<file path="src/rtl/regfile_arbiter.sv">
// regfile_arbiter: shares the 8-entry register file between the core (A) and
// the debug/scan port (B), and sequences a commanded clear of all registers.
// Each transaction issues exactly one rf_rd or rf_wr pulse and returns a
// one-cycle ack with registered read data.
//
// state   | meaning
// --------+-----------------------------------------------------------
// IDLE    | sample clr_req / a_req / b_req, grant or start a clear
// ACCESS  | rf_rd or rf_wr high for this single cycle
// RESP    | ack to the granted requester, read data valid
// CLEAR   | rf_rst high for one cycle
// CDONE   | clr_done pulse
module regfile_arbiter #(
    parameter int DW = 16,
    parameter int AW = 3
) (
    input  logic          clk,
    input  logic          rst,
    input  logic          a_req,
    input  logic          a_we,
    input  logic [AW-1:0] a_idx1,
    input  logic [AW-1:0] a_idx2,
    input  logic [DW-1:0] a_wdata,
    output logic          a_ack,
    output logic [DW-1:0] a_rdata1,
    output logic [DW-1:0] a_rdata2,
    input  logic          b_req,
    input  logic          b_we,
    input  logic [AW-1:0] b_idx1,
    input  logic [AW-1:0] b_idx2,
    input  logic [DW-1:0] b_wdata,
    output logic          b_ack,
    output logic [DW-1:0] b_rdata1,
    output logic [DW-1:0] b_rdata2,
    input  logic          clr_req,
    output logic          clr_done,
    output logic          busy,
    output logic          rf_rst,
    output logic          rf_rd,
    output logic          rf_wr,
    output logic [AW-1:0] rf_rd_index1,
    output logic [AW-1:0] rf_rd_index2,
    output logic [AW-1:0] rf_wr_index,
    output logic [DW-1:0] rf_wdata,
    input  logic [DW-1:0] rf_rdata1,
    input  logic [DW-1:0] rf_rdata2
);

    typedef enum logic [2:0] {
        S_IDLE   = 3'd0,
        S_ACCESS = 3'd1,
        S_RESP   = 3'd2,
        S_CLEAR  = 3'd3,
        S_CDONE  = 3'd4
    } state_t;

    state_t state, state_nxt;

    // last_grant / gnt_b: 0 = A, 1 = B
    logic          last_grant;
    logic          gnt_b;
    logic          grant_a, grant_b;
    logic          sel_we;
    logic [AW-1:0] sel_idx1, sel_idx2;
    logic [DW-1:0] sel_wdata;

    // Grant decision in IDLE: clear wins, then single request, then round-robin on a tie
    always_comb begin
        grant_a = 1'b0;
        grant_b = 1'b0;
        if (state == S_IDLE && !clr_req) begin
            if (a_req && b_req) begin
                if (last_grant) grant_a = 1'b1;
                else            grant_b = 1'b1;
            end else if (a_req) begin
                grant_a = 1'b1;
            end else if (b_req) begin
                grant_b = 1'b1;
            end
        end
    end

    // Request fields of whichever side is being granted
    always_comb begin
        sel_we    = grant_b ? b_we    : a_we;
        sel_idx1  = grant_b ? b_idx1  : a_idx1;
        sel_idx2  = grant_b ? b_idx2  : a_idx2;
        sel_wdata = grant_b ? b_wdata : a_wdata;
    end

    // State register
    always_ff @(posedge clk) begin
        if (rst) state <= S_IDLE;
        else     state <= state_nxt;
    end

    // Next-state logic
    always_comb begin
        state_nxt = state;
        case (state)
            S_IDLE: begin
                if (clr_req)                 state_nxt = S_CLEAR;
                else if (grant_a || grant_b) state_nxt = S_ACCESS;
            end
            S_ACCESS: state_nxt = S_RESP;
            S_RESP:   state_nxt = S_IDLE;
            S_CLEAR:  state_nxt = S_CDONE;
            S_CDONE:  state_nxt = S_IDLE;
            default:  state_nxt = S_IDLE;
        endcase
    end

    // Decoded outputs; rf_rst also follows rst so the register file clears with us
    always_comb begin
        busy     = (state != S_IDLE);
        a_ack    = (state == S_RESP) && !gnt_b;
        b_ack    = (state == S_RESP) &&  gnt_b;
        clr_done = (state == S_CDONE);
        rf_rst   = rst || (state == S_CLEAR);
    end

    // Register-file drive, grant bookkeeping and read-data capture
    always_ff @(posedge clk) begin
        if (rst) begin
            last_grant   <= 1'b1;
            gnt_b        <= 1'b0;
            rf_rd        <= 1'b0;
            rf_wr        <= 1'b0;
            rf_rd_index1 <= '0;
            rf_rd_index2 <= '0;
            rf_wr_index  <= '0;
            rf_wdata     <= '0;
            a_rdata1     <= '0;
            a_rdata2     <= '0;
            b_rdata1     <= '0;
            b_rdata2     <= '0;
        end else begin
            if (grant_a || grant_b) begin
                gnt_b        <= grant_b;
                last_grant   <= grant_b;
                rf_rd        <= !sel_we;
                rf_wr        <= sel_we;
                rf_rd_index1 <= sel_idx1;
                rf_rd_index2 <= sel_idx2;
                rf_wr_index  <= sel_idx1;
                rf_wdata     <= sel_wdata;
            end
            if (state == S_ACCESS) begin
                rf_rd <= 1'b0;
                rf_wr <= 1'b0;
                if (rf_rd) begin
                    if (gnt_b) begin
                        b_rdata1 <= rf_rdata1;
                        b_rdata2 <= rf_rdata2;
                    end else begin
                        a_rdata1 <= rf_rdata1;
                        a_rdata2 <= rf_rdata2;
                    end
                end
            end
        end
    end

endmodule

</file>
<file path="config.mk">
export PLATFORM = asap7
export DESIGN_NAME = regfile_arbiter
export DESIGN_NICKNAME = d
export VERILOG_FILES = /design/src/rtl/regfile_arbiter.sv
export SDC_FILE = /design/constraint.sdc
export NUM_CORES = 1
export LEC_CHECK = 0
export BUFFER_PORTS_ARGS = -buffer_cell BUFx4_ASAP7_75t_R
export CAP_MARGIN = 20
export CORE_MARGIN = 1
export CORE_UTILIZATION = 30
export CORNER = WC
export CTS_BUF_LIST = BUFx2_ASAP7_75t_R
export DETAILED_ROUTE_END_ITERATION = 10
export GPL_ROUTABILITY_DRIVEN = 0
export PLACE_DENSITY = 0.49
export SKIP_CTS_REPAIR_TIMING = 1
export SLEW_MARGIN = 20
export SYNTH_ARGS = -nofsm -noshare
export SYNTH_HDL_FRONTEND = slang
export SYNTH_SLANG_ARGS = --single-unit
</file>
<file path="constraint.sdc">
# times in ps, capacitances in fF
create_clock -name clk -period 550 [get_ports clk]
set_input_delay 82.5 -clock clk [delete_from_list [all_inputs] [get_ports clk]]
set_output_delay 82.5 -clock clk [all_outputs]
set_load 1 [all_outputs]
</file>
* Word-level counts from Yosys, hierarchy flattened *
Index checks and enable logic that the tools add are counted.
W data, S select, Z words.

storage, ports and cells
  bits in registers = 93
  input port bits = 83
  output and inout port bits = 96
  word-level logic and storage cells = 48

cells by class
  equal/unequal tests = 5
  multiplexer cells = 16
  bitwise operators = 1
  reduce and logical (&&, ||, !) cells = 14

operators with widths
  operator              number
  $mux W16              1
  $mux W3               4
  $mux W1               10
  $pmux W3 S3           1
  $eq A3 B2 Y1 const B  2
  $reduce_and A3 Y1     2
  $logic_and A1 B1 Y1   4
  $eq A3 B1 Y1 const B  1
  $eq A3 B3 Y1 const B  1
  $logic_not A1 Y1      3
  $logic_not A3 Y1      1
  $ne A3 B2 Y1 const B  1
  $reduce_bool A3 Y1    1
  $logic_or A1 B1 Y1    2
  $reduce_or A2 Y1      1
  $not A1 Y1            1

* Logic depth before layout (Yosys ltp) *
Gate-level depths: netlist (run 1).

  depth after elaboration = 8
  gate-level depth with buffers = 8
  depth with buffers taken out = 4

* Worst setup path before layout (run 1) *
No wires, ideal clock.

  kind = register to register
  start = register state[2]
  end = register a_rdata1[0]
  setup time = 27.3 ps
  arrival time = 357.2 ps
  data required time = 522.7 ps
  setup slack = 165.5 ps
  cell stages (with the launch flop) = 8
  buffers on the path = 3
  period minus slack after synthesis = 384.5 ps
  cell sequence = DFFHQNx1 > NAND2x2 > OR4x1 > BUFx6f > BUFx4f > NAND2x1 > OA211x2 > BUFx3

on the way
  longest elaborated chain between the ends = 2

RTL lines
  what                                RTL line  RTL
  start, declared                     57        state_t state, state_nxt;
  start signal, assigned              94        else state <= state_nxt;
  $eq A3 B1 Y1                        148       if (state == S_ACCESS) begin
  $reduce_and A3 Y1 (no source line)  --
  end signal, assigned                156       a_rdata1 <= rf_rdata1;
  end, declared                       25        output logic [DW-1:0] a_rdata1,

No other way between the ends.
A chain may end at the register's enable or synchronous reset.

* Worst setup path in the final report (run 1) *
  start = register state[2]
  end = output port rf_rst

on the way
  longest elaborated chain between the ends = 2

RTL lines
  what                RTL line  RTL
  $eq A3 B2 Y1        119       rf_rst = rst || (state == S_CLEAR);
  $logic_or A1 B1 Y1  119
  end, declared       38        output logic rf_rst,

No other way between the ends.

==> parameters.txt, run 1 <==
Parameter                              Value

Global routing
  M4 layer usage reported by global route ... 4.43%
  All-Layer GR Usage ... 6.06%
  Via count of the first global-routing pass ... 4638
  Global routing usage on M3 ... 10.2%
  M2 global-route usage ... 13.5%
  Pin count of the biggest net entering global routing ... 55
  Overflow left after global routing ... 0
  Most used routing layer in global routing ... M2
  First-pass GRT wire length ... 2240 µm

Floorplanning
  Die extent in y ... 17.0 µm
  Starting Density ... 30.4%
  Num ports ... 179
  # rows ... 55
  Core Footprint ... 222 µm²
  Horizontal die dimension ... 17.0 µm
  Die footprint ... 289 µm²

Run
  Maxcap violations ... 0

STA
  Unrepaired setup endpoints after global routing ... false
  Worst Clk Skew ... 10.7 ps
  Setup ws final ... 76.7 ps
  Final period utilization ... 86.0%
  Post-route setup TNS ... 0 ps
  Time the final worst path needs with I/O delays and setup ... 473 ps
  Fmax achieved ... 2110 MHz
  Setup violations, final ... 0
  Worst slew margin ... 39.2%
  Number of hold-slack violations in the final timing report ... 0
  Final Max Slew Viols ... 0
  Actual transition at the worst max-transition pin ... 195 ps

Route
  Average routed wire per standard cell ... 1.88 µm
  Detailed-route wire length ... 1430 µm
  Drc violations ... 0
  Number of vias per cell after detailed routing ... 6.14
  Post-detailed-route count of antenna-violating nets ... 0
  Detailed-routing iteration count for the pre-antenna-repair pass ... 4
  Starting DRC count in detailed routing ... 102
  Count of vias placed by the detailed router ... 4648

Placed design
  DPL Wire Length ... 1110 µm
  Worst setup timing slack at the placement stage ... 100 ps
  Placed Area ... 79.7 µm²
  I/O Buffers ... 178

Clock tree
  Clock transition at the register clock pins on the worst setup and hold paths after CTS ... 73 ps
  Clock buffers created by TritonCTS ... 9
  Source-to-sink clock delay at the later pin of the worst-skew pair ... 105 ps
  Root buffer selected by CTS ... BUFx2_ASAP7_75t_R
  Number of H-tree branching levels ... 3
  TritonCTS clock tree ... done
  Number of clock sinks seen by CTS ... 93
  Deepest clock path buffer count ... 2

Run status
  Result of the run ... completed

Final layout
  Ratio of cells with drive above 1 in the final layout ... 51.0%
  Core Util, Final ... 36.6%
  Final nets ... 725
  Antenna diode count ... 0
  Synth-to-layout area growth ... 20.4%
  Final cell area excluding filler cells ... 81.3 µm²

Hold path
  Hold Path Depth ... 3
  Path type of the worst min-delay path ... in -> reg

Power
  Maximum ir drop on the vdd rail ... 1.04 mV
  Cell leakage power ... 1290 nW
  Cell Pwr Density ... 3850 nW/µm²

Yosys
  Mean Syn Cell Area ... 0.120 µm²
  Area share of the leading cell type in the synthesized netlist ... 40.2%
  Post-Synthesis Cell Area ... 67.5 µm²
  Total nets after synthesis ... 647
  Number of warnings issued by yosys ... 1
  Commonest cells post-synth ... OA211x2_ASAP7_75t_R (107), INVx1_ASAP7_75t_R (97), DFFHQNx1_ASAP7_75t_R (93)
  Proportion of synthesized flip-flops having asynchronous set or reset ... 0%
  Share of synthesized area occupied by flip-flops and latches ... 40.2%
  Yosys reg bits ... 93
  Number of unique standard cell types used by synthesis ... 24
  Flip-flop cell with the highest count after synthesis ... DFFHQNx1_ASAP7_75t_R
  Leading area contributor after synthesis ... DFFHQNx1_ASAP7_75t_R
  Synth top area cells ... DFFHQNx1_ASAP7_75t_R (40%), OA211x2_ASAP7_75t_R (18%), NAND2x1_ASAP7_75t_R (11%)
  Most frequent cell after synthesis ... OA211x2_ASAP7_75t_R
  Cells after synthesis ... 564

Worst setup path
  Maximum fanout along the worst path ... 4
  Slowest stage delay, CP ... 129 ps
  Cell at the slowest stage of the critical path ... DFFHQNx1_ASAP7_75t_R
  CP Depth ... 4
  CP Capture Type ... output port
  CP top delay family ... flip-flops
  Required arrival time at the worst endpoint ... 468 ps
  Crit path kind ... reg -> out
  Number of buffers and inverters on the critical path ... 2
  Worst-case reg-to-reg path depth ... 5
  Ordered list of cells on the worst path ... INVx1 -> NOR2x1 -> AO21x1 -> BUFx4
  Arrival time reported for the critical path endpoint ... 391 ps
  Crit path launch type ... register
-- through the flow --
| stage | hold slack [ps] | power, mW | std cells |
|---|---|---|---|
| 2_1_floorplan | 75.0 | 0.224 | 564 |
| 3_3_place_gp | 78.9 | 0.245 | 740 |
| 3_5_place_dp | 79.8 | 0.245 | 740 |
| 4_1_cts | -14.8 | 0.316 | 756 |
| 5_1_grt | 2.78 | 0.324 | 757 |
| 6_report | 17.7 | 0.313 | 757 |
-- final timing paths --
| path | from | to | slack [ps] |
|---|---|---|---|
| hold / removal | rst | state[0]$_SDFFE_PP0P_ | 18 |
| setup reg to reg | state[1]$_SDFFE_PP0P_ | a_rdata2[8]$_SDFFE_PP0P_ | 86 |
| hold reg to reg | rf_wr$_SDFFE_PP0P_ | rf_wr$_SDFFE_PP0P_ | 77 |
| setup / recovery | state[2]$_SDFFE_PP0P_ | rf_rst | 77 |
-- kinds of logic (layout without fill, tap and decap cells) --
logic type,after synthesis,count (layout),share of synthesized area [%]
buf+inv,225,308,22.2
flops,93,93,40.2
compound gates,142,142,23.6
simple gates,104,104,14.0
-- layout make-up --
class,instances,area (µm²)
clock buffer,9,0.656
multi-input combinational,246,25.4
timing repair buffer,195,19.8
fill,1078,141
inverter,97,4.26
sequential,93,27.1
clock inverter,7,0.802
tap,110,3.21
-- routing by layer --
layer | up-vias | routed length (µm)
M1 | 1895 | -
M2 | 2361 | 567
M3 | 318 | 582
M4 | 74 | 212
M5 | 0 | 63
M6 | 0 | 0
M7 | - | 0
-- worst reg2reg max path: cells and delay by family, from the launching register on --
| kind | cells | stage delay, ps |
|---|---|---|
| simple gates | 3 | 181 |
| flops | 1 | 141 |
| buf+inv | 1 | 77 |
| compound gates | 1 | 42 |
-- flip-flops by register name, indices dropped and copies added, names as in the netlist --
register      count
gnt_b             1
a_rdata2         16
rf_wr_index       3
last_grant        1
rf_rd             1
rf_wdata         16
rf_wr             1
rf_rd_index2      3
b_rdata1         16
state             3
b_rdata2         16
a_rdata1         16
-- placed cells by master, fill, tap and decap left out, types with 4 or more instances in the layout --
cell,count
NAND2x1_ASAP7_75t_R,88
BUFx2_ASAP7_75t_R,17
BUFx4_ASAP7_75t_R,178
INVx1_ASAP7_75t_R,96
BUFx3_ASAP7_75t_R,4
AND3x1_ASAP7_75t_R,4
DFFHQNx1_ASAP7_75t_R,93
AO21x1_ASAP7_75t_R,23
OA211x2_ASAP7_75t_R,107
OA21x2_ASAP7_75t_R,6
BUFx6f_ASAP7_75t_R,5
-- power breakdown --
| part | leakage [nW] | switching [mW] | total, mW | internal, mW |
|---|---|---|---|---|
| clock network | 17.8 | 0.0562 | 0.0748 | 0.0186 |
| registers | 241 | 0.00566 | 0.173 | 0.168 |
| logic | 1030 | 0.0245 | 0.0644 | 0.0389 |
Power figures use the tool's default switching activity.
==> run 2, diff against run 1 <==
Settings changed: ABC_CLOCK_PERIOD_IN_PS set to 550, CTS_BUF_LIST BUFx2_ASAP7_75t_R to BUFx16f_ASAP7_75t_R.
==> parameters.txt, run 2 (synthesized netlist as in run 1, its figures left out) <==
Parameter                              Value

Run status
  Result of the run ... completed

Worst setup path
  FF-to-FF setup slack ... 104 ps (+18 ps)
  Crit path kind ... reg -> reg
  Critical Path Source ... state[1]$_SDFFE_PP0P_
  CP Capture Type ... register
  Crit path launch type ... register
  Required arrival time at the worst endpoint ... 595 ps (+127 ps)
  Maximum fanout along the worst path ... 14 (+10)
  Start of the worst register-to-register path ... state[1]$_SDFFE_PP0P_
  Arrival time reported for the critical path endpoint ... 491 ps (+100 ps)
  Critical register-to-register path endpoint ... a_rdata2[11]$_SDFFE_PP0P_
  Worst-case reg-to-reg path depth ... 5 (unchanged)

STA
  Unrepaired setup endpoints after global routing ... false
  Actual transition at the worst max-transition pin ... 195 ps (+0.0866 ps)
  Final period utilization ... 81.1% (-5.0 points)
  Post-route setup TNS ... 0 ps (unchanged)
  Number of hold-slack violations in the final timing report ... 0 (unchanged)
  Setup ws final ... 104 ps (+27.3 ps)
  Fmax achieved ... 2240 MHz (+6.1%)
  Worst Clk Skew ... 4.97 ps (-5.76 ps)
  Time the final worst path needs with I/O delays and setup ... 446 ps (-27.3 ps)
  Worst slew margin ... 39.2% (about the same)
  Worst hold-check slack ... 49.2 ps (+31.5 ps)
  Final Max Slew Viols ... 0 (unchanged)
  Setup violations, final ... 0 (unchanged)

Placed design
  Worst setup timing slack at the placement stage ... 100 ps (unchanged)
  DPL Wire Length ... 1110 µm (unchanged)
  Placed Area ... 79.7 µm² (unchanged)
  I/O Buffers ... 178 (unchanged)
  Post-Place Cells ... 740 (unchanged)

Power
  Cell Pwr Density ... 4970 nW/µm² (+29%)
  Total Power Consumption ... 417 µW (+33%)
  Cell leakage power ... 1350 nW (+5.1%)
  Maximum ir drop on the vdd rail ... 1.94 mV (+86%)

Final layout
  Antenna diode count ... 0 (unchanged)
  Non-filler cells, final ... 756 (-0.13%)
  Final nets ... 724 (-0.14%)
  Most frequent standard cell in the layout excluding fill and tap cells ... BUFx4_ASAP7_75t_R
  Final cell area excluding filler cells ... 83.9 µm² (+3.2%)
  Fill cell total of the finished layout ... 1077 (-0.093%)
  Synth-to-layout area growth ... 24.2%
  Most used cells in the layout excluding fill and tap cells ... BUFx4_ASAP7_75t_R (178), OA211x2_ASAP7_75t_R (107), INVx1_ASAP7_75t_R (96)
  Core Util, Final ... 37.8% (+1.2 points)
  Ratio of cells with drive above 1 in the final layout ... 50.9% (-0.076 points)

Route
  Starting DRC count in detailed routing ... 107 (+4.9%)
  Count of vias placed by the detailed router ... 4672 (+0.52%)
  Detailed-route wire length ... 1420 µm (-0.14%)
  Drc violations ... 0 (unchanged)
  Detailed-routing iteration count for the pre-antenna-repair pass ... 4 (unchanged)
  Average routed wire per standard cell ... 1.88 µm (about the same)
  Post-detailed-route count of antenna-violating nets ... 0 (unchanged)
  Number of vias per cell after detailed routing ... 6.18 (+0.65%)

Global routing
  Overflow left after global routing ... 0 (unchanged)
  First-pass GRT wire length ... 2240 µm (+0.31%)
  All-Layer GR Usage ... 6.11% (+0.046 points)
  Pin count of the biggest net entering global routing ... 55 (unchanged)
  Via count of the first global-routing pass ... 4628 (-0.22%)

Clock tree
  TritonCTS clock tree ... done
  Number of H-tree branching levels ... 3 (unchanged)
  Clock transition at the register clock pins on the worst setup and hold paths after CTS ... 17 ps (-56 ps)
  Clock buffers created by TritonCTS ... 9 (unchanged)
  Source-to-sink clock delay at the later pin of the worst-skew pair ... 67 ps (-39 ps)
  Deepest clock path buffer count ... 2 (unchanged)
  Number of clock sinks seen by CTS ... 93 (unchanged)
  Root buffer selected by CTS ... BUFx16f_ASAP7_75t_R

Floorplanning
  Num ports ... 179 (unchanged)
  Starting Density ... 30.4% (unchanged)
  Die extent in y ... 17.0 µm (unchanged)
  Core Footprint ... 222 µm² (unchanged)
  Die footprint ... 289 µm² (unchanged)
  # rows ... 55 (unchanged)
  Horizontal die dimension ... 17.0 µm (unchanged)

Hold path
  Hold Path Depth ... 2 (-1)
  End point of the most critical hold path ... state[0]$_SDFFE_PP0P_
  Startpoint of the lowest-slack hold path ... rst
  Path type of the worst min-delay path ... in -> reg

Run
  Maxcap violations ... 0 (unchanged)
run 2: worst max path at each step:
| stage | slack [ps] | endpoint | cells past startpoint |
|---|---|---|---|
| after floorplan | 166 | a_rdata1[0]$_SDFFE_PP0P_ | 7 |
| after global placement | 110 | b_rdata2[11]$_SDFFE_PP0P_ | 5 |
| after detailed placement | 100 | a_rdata2[8]$_SDFFE_PP0P_ | 5 |
| after CTS | 101 | a_rdata2[8]$_SDFFE_PP0P_ | 5 |
| after global routing | 89 | a_rdata2[13]$_SDFFE_PP0P_ | 5 |
| final | 104 | a_rdata2[11]$_SDFFE_PP0P_ | 5 |
run 2: final cells by class:
class	count	area, µm²	area share, %
Multi-Input combinational cell	246	25.4	30.3
Tap cell	110	3.21	3.82
Inverter	97	4.26	5.07
Sequential cell	93	27.1	32.3
Clock inverter	5	0.627	0.747
Timing Repair Buffer	194	19.8	23.5
Clock buffer	11	3.53	4.21
run 2: routing by layer:
| metal | GRT usage, % | wire, µm | vias up |
|---|---|---|---|
| M4 | 4.14 | 200 | 83 |
| M5 | 2.59 | 72 | 0 |
| M6 | 0 | 0 | 0 |
| M3 | 10.2 | 576 | 308 |
| M7 | 0 | 0 | - |
| M2 | 13.6 | 575 | 2388 |
| M1 | - | - | 1893 |
run 2: power by group:
part / internal, mW / leakage (nW) / switching [mW] / total [mW]
Clock: 0.110 / 84.3 / 0.0662 / 0.177
Combinational: 0.0388 / 1030 / 0.0244 / 0.0643
Sequential: 0.170 / 241 / 0.00566 / 0.176
Total: 0.319 / 1350 / 0.0963 / 0.417
run 2: worst max-delay path: stages (launching register included):
cell and delay, ps:
DFFHQNx1_ASAP7_75t_R 124, NAND2x2_ASAP7_75t_R 30, OR4x1_ASAP7_75t_R 127, BUFx3_ASAP7_75t_R 73, NAND2x1_ASAP7_75t_R 21, OA211x2_ASAP7_75t_R 42
